$ cat src/rtl/sd_wb_pkg.sv
// Shared constants for the SD host Wishbone scheduler: address map, FSM encoding, status bits.
package sd_wb_pkg;

    localparam int unsigned ADR_W     = 5;
    localparam int unsigned NUM_REGS  = 16;
    localparam int unsigned REG_IDX_W = $clog2(NUM_REGS);

    localparam logic [ADR_W-1:0] ADR_CMD_EXEC  = 5'd16;
    localparam logic [ADR_W-1:0] ADR_FIFO_WR   = 5'd17;
    localparam logic [ADR_W-1:0] ADR_FIFO_RD   = 5'd18;
    localparam logic [ADR_W-1:0] ADR_DATA_EXEC = 5'd19;

    localparam int unsigned STATE_W = 2;
    typedef logic [STATE_W-1:0] state_t;

    localparam state_t ST_IDLE      = 2'd0;
    localparam state_t ST_FIFO_WAIT = 2'd1;
    localparam state_t ST_RESP      = 2'd2;

    // Bit positions inside the engine status word
    localparam int unsigned STAT_CMD_BUSY  = 0;
    localparam int unsigned STAT_DATA_BUSY = 1;
    localparam int unsigned STAT_CMD_TMO   = 2;
    localparam int unsigned STAT_DATA_TMO  = 3;

endpackage

$ cat src/rtl/sd_wb_scheduler_if.sv
// Wishbone slave-side bus bundle between the host bus master and the SD scheduler.
interface sd_wb_scheduler_if
    import sd_wb_pkg::*;
#(
    parameter int unsigned DATA_W = 128
);
    logic              strobe_i;
    logic              we_i;
    logic [ADR_W-1:0]  adr_i;
    logic [DATA_W-1:0] wb_data_i;
    logic [DATA_W-1:0] wb_data_o;
    logic              ack_o;
    logic              error_o;

    modport slave (
        input  strobe_i, we_i, adr_i, wb_data_i,
        output wb_data_o, ack_o, error_o
    );

    modport master (
        output strobe_i, we_i, adr_i, wb_data_i,
        input  wb_data_o, ack_o, error_o
    );
endinterface

$ cat src/rtl/sd_engine_tracker.sv
// Busy / timeout bookkeeping for the command and data engines with one shared watchdog counter.
module sd_engine_tracker #(
    parameter int unsigned TIMEOUT = 1024
) (
    input  logic clk,
    input  logic reset,
    input  logic cmd_start,
    input  logic data_start,
    input  logic cmd_done,
    input  logic data_done,
    output logic cmd_busy,
    output logic data_busy,
    output logic cmd_timeout,
    output logic data_timeout,
    output logic abort
);
    localparam int unsigned    CNT_W    = $clog2(TIMEOUT) + 1;
    localparam logic [CNT_W-1:0] CNT_LAST = CNT_W'(TIMEOUT - 1);

    // cnt holds the number of cycles the active engine has been running, start cycle included
    logic [CNT_W-1:0] cnt;
    logic             any_start;
    logic             any_busy;
    logic             expire;
    logic             cmd_done_ok;
    logic             data_done_ok;
    logic             cmd_expire;
    logic             data_expire;

    assign any_start    = cmd_start | data_start;
    assign any_busy     = cmd_busy | data_busy;
    assign expire       = any_busy & ~any_start & (cnt == CNT_LAST);
    // done is ignored while idle and during the start pulse itself
    assign cmd_done_ok  = cmd_done & cmd_busy & ~cmd_start;
    assign data_done_ok = data_done & data_busy & ~data_start;
    // a done arriving together with expiry wins over the abort
    assign cmd_expire   = expire & cmd_busy & ~cmd_done_ok;
    assign data_expire  = expire & data_busy & ~data_done_ok;

    // Watchdog counter: restarts on a launch, idles at zero when nothing is running
    always_ff @(posedge clk) begin
        if (reset) begin
            cnt <= '0;
        end else if (any_start) begin
            cnt <= CNT_W'(1);
        end else if (!any_busy || expire) begin
            cnt <= '0;
        end else begin
            cnt <= cnt + CNT_W'(1);
        end
    end

    // Command engine busy / timeout flags
    always_ff @(posedge clk) begin
        if (reset) begin
            cmd_busy    <= 1'b0;
            cmd_timeout <= 1'b0;
        end else if (cmd_start) begin
            cmd_busy    <= 1'b1;
            cmd_timeout <= 1'b0;
        end else if (cmd_done_ok) begin
            cmd_busy    <= 1'b0;
        end else if (cmd_expire) begin
            cmd_busy    <= 1'b0;
            cmd_timeout <= 1'b1;
        end
    end

    // Data engine busy / timeout flags
    always_ff @(posedge clk) begin
        if (reset) begin
            data_busy    <= 1'b0;
            data_timeout <= 1'b0;
        end else if (data_start) begin
            data_busy    <= 1'b1;
            data_timeout <= 1'b0;
        end else if (data_done_ok) begin
            data_busy    <= 1'b0;
        end else if (data_expire) begin
            data_busy    <= 1'b0;
            data_timeout <= 1'b1;
        end
    end

    // One-cycle abort pulse when either engine overruns
    always_ff @(posedge clk) begin
        if (reset) begin
            abort <= 1'b0;
        end else begin
            abort <= cmd_expire | data_expire;
        end
    end

endmodule

$ cat src/rtl/sd_wb_scheduler.sv
// Wishbone slave controller for the SD host: register file, engine launch sequencing, host FIFO access.
module sd_wb_scheduler
    import sd_wb_pkg::*;
#(
    parameter int unsigned REG_W   = 32,
    parameter int unsigned DATA_W  = 128,
    parameter int unsigned TIMEOUT = 1024
) (
    input  logic                       wb_clock,
    input  logic                       reset,
    sd_wb_scheduler_if.slave           bus,
    output logic                       cmd_start_o,
    output logic                       data_start_o,
    input  logic                       cmd_done_i,
    input  logic                       data_done_i,
    output logic                       abort_o,
    output logic                       fifo_wr_o,
    input  logic                       fifo_full_i,
    output logic                       fifo_rd_o,
    input  logic                       fifo_empty_i,
    input  logic [DATA_W-1:0]          host_data_i,
    output logic [NUM_REGS*REG_W-1:0]  regs_o
);
    state_t                           state;
    state_t                           state_nxt;
    logic [NUM_REGS-1:0][REG_W-1:0]   regs;
    logic                             reg_we;
    logic                             ack_nxt;
    logic                             err_nxt;
    logic [DATA_W-1:0]                rdata_nxt;
    logic                             cmd_start_nxt;
    logic                             data_start_nxt;
    logic                             fifo_wr_nxt;
    logic                             fifo_rd_nxt;
    logic                             cmd_busy;
    logic                             data_busy;
    logic                             cmd_timeout;
    logic                             data_timeout;
    logic                             eng_busy;
    logic [DATA_W-1:0]                status;

    assign eng_busy = cmd_busy | data_busy;
    assign regs_o   = regs;

    sd_engine_tracker #(
        .TIMEOUT (TIMEOUT)
    ) u_tracker (
        .clk          (wb_clock),
        .reset        (reset),
        .cmd_start    (cmd_start_o),
        .data_start   (data_start_o),
        .cmd_done     (cmd_done_i),
        .data_done    (data_done_i),
        .cmd_busy     (cmd_busy),
        .data_busy    (data_busy),
        .cmd_timeout  (cmd_timeout),
        .data_timeout (data_timeout),
        .abort        (abort_o)
    );

    // Engine status word returned on reads of either exec address
    always_comb begin
        status                 = '0;
        status[STAT_CMD_BUSY]  = cmd_busy;
        status[STAT_DATA_BUSY] = data_busy;
        status[STAT_CMD_TMO]   = cmd_timeout;
        status[STAT_DATA_TMO]  = data_timeout;
    end

    // Next state and next registered outputs; every response is decided when the strobe is taken
    always_comb begin
        state_nxt      = state;
        ack_nxt        = 1'b0;
        err_nxt        = 1'b0;
        rdata_nxt      = '0;
        cmd_start_nxt  = 1'b0;
        data_start_nxt = 1'b0;
        fifo_wr_nxt    = 1'b0;
        fifo_rd_nxt    = 1'b0;
        reg_we         = 1'b0;
        case (state)
            ST_IDLE: begin
                if (bus.strobe_i) begin
                    state_nxt = ST_RESP;
                    if (!bus.adr_i[ADR_W-1]) begin
                        ack_nxt = 1'b1;
                        if (bus.we_i) begin
                            reg_we = 1'b1;
                        end else begin
                            rdata_nxt = DATA_W'(regs[bus.adr_i[REG_IDX_W-1:0]]);
                        end
                    end else begin
                        case (bus.adr_i)
                            ADR_CMD_EXEC, ADR_DATA_EXEC: begin
                                if (!bus.we_i) begin
                                    ack_nxt   = 1'b1;
                                    rdata_nxt = status;
                                end else if (eng_busy) begin
                                    err_nxt = 1'b1;
                                end else begin
                                    ack_nxt        = 1'b1;
                                    cmd_start_nxt  = (bus.adr_i == ADR_CMD_EXEC);
                                    data_start_nxt = (bus.adr_i == ADR_DATA_EXEC);
                                end
                            end
                            ADR_FIFO_WR: begin
                                if (bus.we_i && !fifo_full_i) begin
                                    ack_nxt     = 1'b1;
                                    fifo_wr_nxt = 1'b1;
                                end else begin
                                    err_nxt = 1'b1;
                                end
                            end
                            ADR_FIFO_RD: begin
                                if (!bus.we_i && !fifo_empty_i) begin
                                    fifo_rd_nxt = 1'b1;
                                    state_nxt   = ST_FIFO_WAIT;
                                end else begin
                                    err_nxt = 1'b1;
                                end
                            end
                            default: begin
                                err_nxt = 1'b1;
                            end
                        endcase
                    end
                end
            end
            ST_FIFO_WAIT: begin
                state_nxt = ST_RESP;
                ack_nxt   = 1'b1;
                rdata_nxt = host_data_i;
            end
            ST_RESP: begin
                state_nxt = ST_IDLE;
            end
            default: begin
                state_nxt = ST_IDLE;
            end
        endcase
    end

    // State and registered bus / engine / FIFO outputs
    always_ff @(posedge wb_clock) begin
        if (reset) begin
            state         <= ST_IDLE;
            bus.ack_o     <= 1'b0;
            bus.error_o   <= 1'b0;
            bus.wb_data_o <= '0;
            cmd_start_o   <= 1'b0;
            data_start_o  <= 1'b0;
            fifo_wr_o     <= 1'b0;
            fifo_rd_o     <= 1'b0;
        end else begin
            state         <= state_nxt;
            bus.ack_o     <= ack_nxt;
            bus.error_o   <= err_nxt;
            bus.wb_data_o <= rdata_nxt;
            cmd_start_o   <= cmd_start_nxt;
            data_start_o  <= data_start_nxt;
            fifo_wr_o     <= fifo_wr_nxt;
            fifo_rd_o     <= fifo_rd_nxt;
        end
    end

    // Config register file
    always_ff @(posedge wb_clock) begin
        if (reset) begin
            regs <= '0;
        end else if (reg_we) begin
            regs[bus.adr_i[REG_IDX_W-1:0]] <= bus.wb_data_i[REG_W-1:0];
        end
    end

endmodule
$ cat src/flat_wrapper.sv
// flat-port wrapper written by rule: the top's interface ports become plain ports
module sd_wb_scheduler_flat import sd_wb_pkg::*;
#(
    parameter int unsigned REG_W   = 32,
    parameter int unsigned DATA_W  = 128,
    parameter int unsigned TIMEOUT = 1024
)
  (wb_clock, reset, cmd_start_o, data_start_o, cmd_done_i, data_done_i, abort_o, fifo_wr_o, fifo_full_i, fifo_rd_o, fifo_empty_i, host_data_i, regs_o, bus_strobe_i, bus_we_i, bus_adr_i, bus_wb_data_i, bus_wb_data_o, bus_ack_o, bus_error_o);
  sd_wb_scheduler_if #(.DATA_W(DATA_W)) bus_i ();
  input  logic wb_clock;
  input  logic reset;
  output logic cmd_start_o;
  output logic data_start_o;
  input  logic cmd_done_i;
  input  logic data_done_i;
  output logic abort_o;
  output logic fifo_wr_o;
  input  logic fifo_full_i;
  output logic fifo_rd_o;
  input  logic fifo_empty_i;
  input  logic [DATA_W-1:0] host_data_i;
  output logic [NUM_REGS*REG_W-1:0] regs_o;
  input wire logic [$bits(bus_i.strobe_i)-1:0] bus_strobe_i;
  input wire logic [$bits(bus_i.we_i)-1:0] bus_we_i;
  input wire logic [$bits(bus_i.adr_i)-1:0] bus_adr_i;
  input wire logic [$bits(bus_i.wb_data_i)-1:0] bus_wb_data_i;
  output wire logic [$bits(bus_i.wb_data_o)-1:0] bus_wb_data_o;
  output wire logic [$bits(bus_i.ack_o)-1:0] bus_ack_o;
  output wire logic [$bits(bus_i.error_o)-1:0] bus_error_o;
  assign bus_i.strobe_i = bus_strobe_i;
  assign bus_i.we_i = bus_we_i;
  assign bus_i.adr_i = bus_adr_i;
  assign bus_i.wb_data_i = bus_wb_data_i;
  assign bus_wb_data_o = bus_i.wb_data_o;
  assign bus_ack_o = bus_i.ack_o;
  assign bus_error_o = bus_i.error_o;
  sd_wb_scheduler #(.REG_W(REG_W), .DATA_W(DATA_W), .TIMEOUT(TIMEOUT)) u_core (.wb_clock(wb_clock), .reset(reset), .bus(bus_i), .cmd_start_o(cmd_start_o), .data_start_o(data_start_o), .cmd_done_i(cmd_done_i), .data_done_i(data_done_i), .abort_o(abort_o), .fifo_wr_o(fifo_wr_o), .fifo_full_i(fifo_full_i), .fifo_rd_o(fifo_rd_o), .fifo_empty_i(fifo_empty_i), .host_data_i(host_data_i), .regs_o(regs_o));
endmodule
$ cat config.mk
export PLATFORM = ihp-sg13g2
export DESIGN_NAME = sd_wb_scheduler_flat
export DESIGN_NICKNAME = d
export VERILOG_FILES = /design/src/rtl/sd_wb_pkg.sv /design/src/rtl/sd_wb_scheduler_if.sv /design/src/rtl/sd_engine_tracker.sv /design/src/rtl/sd_wb_scheduler.sv /design/src/flat_wrapper.sv
export SDC_FILE = /design/constraint.sdc
export NUM_CORES = 1
export LEC_CHECK = 0
export BUFFER_PORTS_ARGS = -buffer_cell sg13g2_buf_4
export CORE_ASPECT_RATIO = 1.5
export CORE_UTILIZATION = 30
export CTS_CLUSTER_SIZE = 5
export DETAILED_ROUTE_END_ITERATION = 16
export PLACE_DENSITY_LB_ADDON = 0.2
export SYNTH_ARGS = -nofsm -noshare
export SYNTH_HDL_FRONTEND = slang
export SYNTH_SLANG_ARGS = --single-unit
$ cat constraint.sdc
create_clock -name wb_clock -period 1.88 [get_ports wb_clock]
set_clock_uncertainty 0.15 [all_clocks]
set_input_delay 0.188 -clock wb_clock [delete_from_list [all_inputs] [get_ports wb_clock]]
set_output_delay 0.188 -clock wb_clock [all_outputs]
set_load 0.05 [all_outputs]
==> flow_summary.toml, run 1 <==
[outcome]
status = "complete, but fails checks"
violations = "fanout limit"

[sta]
finalMaxSlewViolations = 0
rsz0062_at_grt = "no"
worstMarginPinSlew_ps = 423.5
setup_viol = 0
period_needed_ps = 1834
hold_violations = 0
clock.fmax_mhz = 545.2
worst_slack_ps = 45.80
final.period_utilization_pct = 97.56
relSlewSlack_pct = 83.11
drv_fanout = 1

[synth]
post_synth.cell_area_avg_sq_um = 19.32
muxShareOfSynthArea_pct = 9.288
synth_area_sq_um = 60170
ys_top_cells_by_area = "dfrbpq_1 (54%), nand2_1 (12%), mux4_1 (7.6%)"
synth_cell_types = 37
synth_comb_area_leader = "simple AND/OR/NAND/NOR gates"
synth_warnings = 1
syn-instance-count = 3114
synthXorXnorAreaFrac_pct = 0.2171
synth-compound-area-share_pct = 9.418
ys_ff_latch = 664
yosysSeqAreaShare_pct = 54.06
synth_top_area_share_pct = 54.06
synthSimpleGateAreaFrac_pct = 17.35
synthTopCellsByCount = "nand2_1 (1022), dfrbpq_1 (664), a21oi_1 (470)"
yosysTopAreaCell = "dfrbpq_1"
yosysMostFrequentCell = "nand2_1"
synth_ff_type = "dfrbpq_1"

[route]
wl_per_cell_microns = 40.37
drt_iter0_markers = 1534
ant_nets = 0
drt_pass1_iterations = 5
post-route-drc-count = 0
via_per_inst = 5.543
wirelength_microns = 205700
vias = 28250

[pwr]
p_int_uw = 34480
clkPwrFrac_pct = 49.2
power.share.sequential_pct = 46.7
finalPower_uw = 41200
switchingPower_uw = 6708
power.density_nw_per_um2 = 472.0
swShare_pct = 16.28
p_leak_uw = 7.700
comb_power_share_pct = 4.1
vdd_drop_max_v = 0.01437

[hold_path]
hp-class = "primary input to flop"
holdPathEnd = "u_core.regs_o[284]"
hold-path-cell-count = 5
hp-start = "bus_adr_i[0]"

[critical_path]
crit_buf_inv = 6
reg2reg_depth = 8
arrival_ps = 1980
path_cells = "dlygate4sd3_1 > buf_4 > buf_8 > buf_8 > buf_2 > mux4_1 > mux2_1 > a22oi_1 > nand2_1 > dlygate4sd3_1"
worstSetupPathType = "primary input to flop"
worst_ep_required_time_ps = 2030
worst-path-max-fanout = 8
cpPeakStageDelay_ps = 370
r2r_end = "u_core.regs_o[309]"
cp-end-kind = "flop"
r2r_slack_ps = 160
critPathSlowestCell = "dlygate4sd3_1"
cp_top_family = "buffers and inverters"
r2r_start = "u_core.state[1]"
worstSetupStartpointType = "primary input"

[cells_and_area]
design.final.nets = 5360
syn_to_final_growth_pct = 45.06
drive_gt1_share_pct = 26.38
nFillCells = 11660

[placement]
port_buffers = 819
dp_hpwl_microns = 164700
pre_cts_slack_ps = -55.82
routabilityCongestion = 0.6002

[clocking]
clock_latency_ps = 420
cts_root_buffer = "buf_16"
clk_path_buf_depth = 4
clock_sinks = 664
clkTransAtPathRegs_ps = 20
h-tree-depth = 5
cts_tree = "built"
cts_buffers = 182

[global_route]
grt_pass1_vias = 28950
grt_max_degree = 17
track_usage_pct = 11.12
antenna_found_initial = 2
overflow = 0
grt_pass1_wl_microns = 280600

[die]
dieHeight_microns = 583.5
initial_utilization_pct = 30.26
rows = 144
core-area_sq_um = 198800
dieArea_sq_um = 233800
io_pins = 916
die_width_microns = 400.7
taps = 0

[flow_run]
maxCapViolations = 0
[flip-flops by register name (all words and copies together), names as in the netlist]
name and flops:
u_core.regs_o 512, u_core.bus.wb_data_o 128, u_core.u_tracker.cnt 11, u_core.state 2
u_core.bus.ack_o 1, u_core.bus.error_o 1, u_core.cmd_start_o 1, u_core.data_start_o 1
u_core.fifo_rd_o 1, u_core.fifo_wr_o 1, u_core.u_tracker.abort 1, u_core.u_tracker.cmd_busy 1
u_core.u_tracker.cmd_timeout 1, u_core.u_tracker.data_busy 1, u_core.u_tracker.data_timeout 1
[stage by stage]
stage	util [%]	hold WS, ps	cells	setup TNS [ps]	instance area (sq um)
2_1_floorplan	-	119.3	3777	0	64980
3_3_place_gp	38.09	132.7	4720	-1916	75730
3_5_place_dp	38.09	134.6	4721	-994.1	75740
4_1_cts	43.85	39.03	5090	0	87180
5_1_grt	43.90	35.62	5095	0	87280
6_report	43.90	127.6	5096	0	87280
[metal layers]
metal	vias to the layer above	global-route usage (%)	wire length, microns
Metal2	13360	26.39	105300
Metal5	-	0	75
Metal3	528	18.34	95010
Metal1	14350	-	-
Metal4	8	0.3680	5295
[worst max-delay path by stage]
stage	end	startpoint	depth (start not counted)
after floorplan	u_core.regs_o[502]	u_core.state[1]	10
after global placement	u_core.regs_o[240]	bus_adr_i[1]	8
after detailed placement	u_core.regs_o[378]	bus_adr_i[1]	8
after CTS	u_core.regs_o[175]	u_core.state[1]	7
after global routing	u_core.bus.wb_data_o[7]	bus_adr_i[1]	10
final	u_core.bus.wb_data_o[7]	bus_adr_i[1]	10
[layout make-up]
type	instances	area (sq um)	share of cell area, %
Antenna cell	1	5.443	0.006236
Clock buffer	187	8482	9.718
Clock inverter	1	5.443	0.006236
Inverter	11	59.88	0.06860
Multi-Input combinational cell	2098	21840	25.02
Sequential cell	664	32530	37.27
Tie cell	664	4819	5.521
Timing Repair Buffer	1470	19540	22.39
[worst register-to-register path: cells and delay by family, from the launching register on]
family | cells | stage delay [ps]
AO/OA/AOI/OAI | 1 | 70
buffers and inverters | 3 | 550
flip-flops | 1 | 210
AND/OR/NAND/NOR | 4 | 620
[cell families after synthesis]
family,after synthesis
AOI/OAI and AO/OA,586
xor gates and xnor gates,9
DFF,664
and+or+nand+nor,1327
other,1
buffers and inverters,351
muxes,176
[layout by cell type, fill, tap and decap left out, types with 23 or more instances in the layout]
cell type      instances
buf_2                101
mux4_1               120
buf_8                 50
a22oi_1               42
buf_4                861
mux2_1                56
a21oi_1              470
o21ai_1               23
nand2_1             1022
dfrbpq_1             664
buf_16               187
nand2_2               77
and2_1               114
tiehi                664
buf_1                279
a21oi_2               50
dlygate4sd3_1        179
[power by group through the flow]
stage               Combinational [uW]  Sequential (uW)  Clock [uW]
finish                            1700            19200       20300
CTS                               1680            19200       20400
detailed placement                1430            19400           0
global route                      1820            19200       21000
floorplan                          879            19400           0
global placement                  1420            19400           0
[repair_timing]
item	4_1_cts	5_1_grt
endpoints found under the hold margin	612	0
hold buffers	179	0
setup buffers	2	5
gates resized for setup	1	3
pin swaps	3	4
endpoints found under the setup margin	26	181
(Power assumes the default switching activity.)
==> run 2: changes to the inputs <==
--- a/config.mk
+++ b/config.mk
@@ -11,6 +11,7 @@
 export CTS_CLUSTER_SIZE = 5
 export DETAILED_ROUTE_END_ITERATION = 16
 export PLACE_DENSITY_LB_ADDON = 0.2
+export SETUP_SLACK_MARGIN = 0.15
 export SYNTH_ARGS = -nofsm -noshare
 export SYNTH_HDL_FRONTEND = slang
 export SYNTH_SLANG_ARGS = --single-unit
==> run 2 against run 1 <==
Setup slack better by 120 ps; critical path depth shrank 3; the run still ends with fanout limit unresolved; die area unchanged; largest cell class unchanged; utilization is essentially flat; wire length about the same; sequential power barely moved; clock-buffer cell count did not move; combinational power barely moved; first-iteration DRC count grew 0.65%; flip-flop and latch count is the same; total power barely moved; critical path type unchanged; via count down 0.30%.
==> flow_summary.toml, run 2 (synthesis results as in run 1) <==
[critical_path]
worst-path-max-fanout = 8
path_cells = "dlygate4sd3_1 > buf_4 > buf_1 > nand4_1 > dlygate4sd3_1 > nor3_1 > dlygate4sd3_1"
worstSetupPathType = "primary input to flop"
worstSetupStartpointType = "primary input"
cp-startpoint = "bus_adr_i[4]"
r2r_end = "u_core.data_start_o"
path_common_cell = "dlygate4sd3_1"
crit_buf_inv = 5
worst_ep_required_time_ps = 2020
r2r_slack_ps = 270
r2r_start = "u_core.u_tracker.data_busy"
cpPeakStageDelay_ps = 410
worst-path-stages = 7
reg2reg_depth = 5
arrival_ps = 1860
cp_top_family = "buffers and inverters"
critPathSlowestCell = "dlygate4sd3_1"
cp-endpoint = "u_core.data_start_o"
cp-end-kind = "flop"

[sta]
drv_fanout = 1
setup_viol = 0
clock.fmax_mhz = 582.9
worstMarginPinSlew_ps = 400.2
worst_hold_slack_ps = 85.76
setup-tns-final_ps = 0
final.period_utilization_pct = 91.26
rsz0062_at_grt = "no"
worst_slack_ps = 164.4
finalMaxSlewViolations = 0
relSlewSlack_pct = 84.04
hold_violations = 0
period_needed_ps = 1716

[flow_run]
maxCapViolations = 0

[global_route]
use_metal3_pct = 18.34
grt_max_degree = 17
grtUsagemetal2_pct = 26.41
track_usage_pct = 11.12
overflow = 0
antenna_found_initial = 2
grt_pass1_wl_microns = 280700
grt_pass1_vias = 28950
grtUsagemetal4_pct = 0.3680
grt.busiest_layer = "Metal2"

[cells_and_area]
seq_area_sq_um = 32530
syn_to_final_growth_pct = 45.15
nFillCells = 11640
design.final.nets = 5358
layout_commonest_cell = "nand2_1"
multiInputGateArea_sq_um = 21860
drive_gt1_share_pct = 26.64
final_cell_mix = "nand2_1 (1020), buf_4 (864), tiehi (664)"
stdcell_count = 5094
largest_reg_flops = 512

[outcome]
status = "complete, but fails checks"
violations = "fanout limit"

[placement]
place_inst = 4721
routabilityCongestion = 0.6002
dp_hpwl_microns = 164700
pre_cts_slack_ps = -55.82
port_buffers = 819

[die]
rows = 144
io_pins = 916
dieArea_sq_um = 233800
taps = 0
initial_utilization_pct = 30.26
core-area_sq_um = 198800
die_width_microns = 400.7
dieHeight_microns = 583.5

[route]
post-route-drc-count = 0
wl_per_cell_microns = 40.35
ant_nets = 0
drt_pass1_iterations = 5
drt_iter0_markers = 1544
vias = 28160
via_per_inst = 5.528
wirelength_microns = 205600

[pwr]
p_leak_uw = 7.700
finalPower_uw = 41190
power.density_nw_per_um2 = 471.6
vdd_drop_max_v = 0.01434

[clocking]
clk_path_buf_depth = 4
clock_sinks = 664
h-tree-depth = 5
cts_root_buffer = "buf_16"
cts_buffers = 182
cts_tree = "built"
clkTransAtPathRegs_ps = 20
clock_latency_ps = 410

[hold_path]
hp-class = "primary input to flop"
## run 2: metal layers
metal,up-vias,routed length [microns]
Metal2,13320,105500
Metal3,490,94920
Metal5,-,38
Metal4,4,5060
Metal1,14350,-
## run 2: power by group
group	internal [uW]	total, uW	switching [uW]
Combinational	831	1690	862
Sequential	19200	19200	28.5
Clock	14400	20300	5810
Total	34500	41200	6700
## run 2: worst register-to-register path: cells and delay by family (launching register included)
family	cells	stage delay, ps
buffers and inverters	2	800
DFF	1	190
and+or+nand+nor	3	340
## run 2: how the worst min path moves through the flow
stage,startpoint,endpoint,slack (ps),depth (start not counted)
finish,bus_adr_i[0],u_core.bus.wb_data_o[30],90,5
CTS,bus_adr_i[0],u_core.bus.wb_data_o[29],0.4,5
floorplan,u_core.u_tracker.cnt[10],u_core.u_tracker.cnt[10],120,1
global placement,u_core.u_tracker.cnt[10],u_core.u_tracker.cnt[10],130,1
global route,bus_adr_i[0],u_core.bus.wb_data_o[29],20,5
detailed placement,u_core.u_tracker.cnt[10],u_core.u_tracker.cnt[10],130,1
## run 2: stage by stage
stage	instance area [sq um]	util, %
floorplan	64980	-
global route	87330	43.92
finish	87340	43.93
CTS	87190	43.85
detailed placement	75740	38.09
global placement	75730	38.09
## run 2: timing repair
action                                  in CTS  in global routing
endpoints found under the hold margin      612                  0
resized for setup                            8                 17
setup buffers                                4                  4
endpoints found under the setup margin     311                155
pin swaps                                    3                  6
hold buffers                               176                  0
## run 2: area by class of cell
cell class | instances | share of cell area (%)
diodes | 1 | 0.006232
clock buffers | 187 | 9.712
clock inverters | 1 | 0.006232
inverters | 11 | 0.06856
multi-input cells | 2098 | 25.03
flip-flops and latches | 664 | 37.25
tie cells | 664 | 5.518
repair buffers | 1468 | 22.41
==> run 3: changes to the inputs <==
--- a/config.mk
+++ b/config.mk
@@ -6,12 +6,13 @@
 export NUM_CORES = 1
 export LEC_CHECK = 0
 export BUFFER_PORTS_ARGS = -buffer_cell sg13g2_buf_4
+export CAP_MARGIN = 20
 export CORE_ASPECT_RATIO = 1.5
 export CORE_UTILIZATION = 30
 export CTS_CLUSTER_SIZE = 5
 export DETAILED_ROUTE_END_ITERATION = 16
 export PLACE_DENSITY_LB_ADDON = 0.2
-export SETUP_SLACK_MARGIN = 0.15
+export SETUP_SLACK_MARGIN = 0.3
 export SYNTH_ARGS = -nofsm -noshare
 export SYNTH_HDL_FRONTEND = slang
 export SYNTH_SLANG_ARGS = --single-unit
==> run 3 against run 2 <==
The run still ends with fanout limit unresolved; largest power group unchanged; utilization rose by 2.2 points; wire length is 1.1% higher; clock-buffer cell count unchanged.
==> flow_summary.toml, run 3 (synthesis results as in run 1) <==
[route]
drt-metal2-wl_microns = 107100
wl_per_cell_microns = 40.10
wl_metal4_microns = 5142
routed.top_layer = "Metal5"
drt_iter0_markers = 1591
wl_metal3_microns = 95430
vias = 28590
drt_pass1_iterations = 5
via_per_inst = 5.519
ant_nets = 0
post-route-drc-count = 0
wirelength_microns = 207700

[sta]
period_needed_ps = 1634
drv_fanout = 1
rsz0062_at_grt = "yes"
finalMaxSlewViolations = 0
clock.fmax_mhz = 611.8
worst_slack_ps = 245.5
final.period_utilization_pct = 86.94
setup_viol = 0
hold_violations = 0
relSlewSlack_pct = 81.89
worstMarginPinSlew_ps = 454.1

[global_route]
overflow = 0
grt_max_degree = 17
track_usage_pct = 11.14
grt_pass1_wl_microns = 281300
grt_pass1_vias = 29060
antenna_found_initial = 4

[critical_path]
cp-startpoint = "bus_we_i"
worst_ep_required_time_ps = 2000
critPathSlowestCell = "dlygate4sd3_1"
path_cells = "dlygate4sd3_1 > buf_4 > nand3b_1 > nor4_2 > buf_4 > and2_2 > buf_16 > buf_8 > nand2_1 > a21oi_1"
worst-path-max-fanout = 8
cp-end-kind = "flop"
worstSetupStartpointType = "primary input"
r2r_start = "u_core.state[1]"
worstSetupPathType = "primary input to flop"
arrival_ps = 1760
cpPeakStageDelay_ps = 380
path_common_cell = "buf_4"

[die]
io_pins = 916
core-area_sq_um = 198800
initial_utilization_pct = 30.26
dieHeight_microns = 583.5
rows = 144
die_width_microns = 400.7
dieArea_sq_um = 233800
taps = 0

[placement]
dp_hpwl_microns = 164700
routabilityCongestion = 0.6002
port_buffers = 819
pre_cts_slack_ps = -55.82

[outcome]
status = "complete, but fails checks"
violations = "fanout limit"

[clocking]
clock_sinks = 664
cts_root_buffer = "buf_16"
cts_buffers = 182
h-tree-depth = 5
clkTransAtPathRegs_ps = 20
clock_latency_ps = 420
cts_tree = "built"
clk_path_buf_depth = 4

[cells_and_area]
final_cell_mix = "nand2_1 (883), buf_4 (867), tiehi (664)"
layout_commonest_cell = "nand2_1"
syn_to_final_growth_pct = 52.48
largest_reg_flops = 512
drive_gt1_share_pct = 32.43
nFillCells = 11440
design.final.nets = 5443

[flow_run]
maxCapViolations = 0

[pwr]
p_leak_uw = 7.518
power.density_nw_per_um2 = 449.9
vdd_drop_max_v = 0.02714
finalPower_uw = 41280

[hold_path]
hp-start = "bus_adr_i[0]"
hp-class = "primary input to flop"
==> run 3: metal layers <==
layer / vias up / GRT usage (%)
Metal5: - / 0
Metal4: 8 / 0.3680
Metal3: 487 / 18.38
Metal1: 14540 / -
Metal2: 13560 / 26.46
==> run 3: final cells by class <==
class                      instances  area [sq um]  area share [%]
tie                              664          4819           5.253
timing repair buffer            1553         22880           24.94
sequential                       664         32530           35.46
antenna                            2         10.89         0.01187
clock buffer                     187          8482           9.245
inverter                          11         59.88         0.06526
multi-input combinational       2098         22960           25.02
clock inverter                     1         5.443        0.005933
==> run 3: report_power, final <==
group	internal [uW]	switching, uW	total, uW
clock network	14400	5830	20300
registers	19200	28.6	19200
logic	870	898	1770
total	34500	6750	41300
==> run 3: worst paths after layout <==
kind | endpoint | cells past startpoint | slack, ps
hold / removal | u_core.regs_o[477] | 6 | 140
setup / recovery | u_core.regs_o[294] | 10 | 250
hold reg to reg | u_core.u_tracker.cnt[10] | 1 | 140
setup reg to reg | u_core.regs_o[294] | 8 | 310
==> run 3: worst max-delay path, delay by kind of cell <==
kind	cells	cell delay (ps)
buffers and inverters	5	890
AOI/OAI and AO/OA	1	110
and+or+nand+nor	4	560
==> run 3: metrics by stage <==
stage	instances	instance area (sq um)	hold WS, ps	setup TNS (ps)	utilization [%]
6_report	5180	91750	142.1	0	46.14
5_1_grt	5178	91740	35.38	0	46.14
4_1_cts	5105	87680	39.03	0	44.10
3_5_place_dp	4721	75740	134.6	-994.1	38.09
3_3_place_gp	4720	75730	132.7	-1916	38.09
2_1_floorplan	3777	64980	119.3	0	-
==> run 3: repair_timing <==
item / 4_1_cts / 5_1_grt
pin swaps: 12 / 141
gates resized for setup: 53 / 486
setup buffers: 20 / 72
setup endpoints to repair: 423 / 442
hold buffers: 176 / 1
hold endpoints to repair: 614 / 1
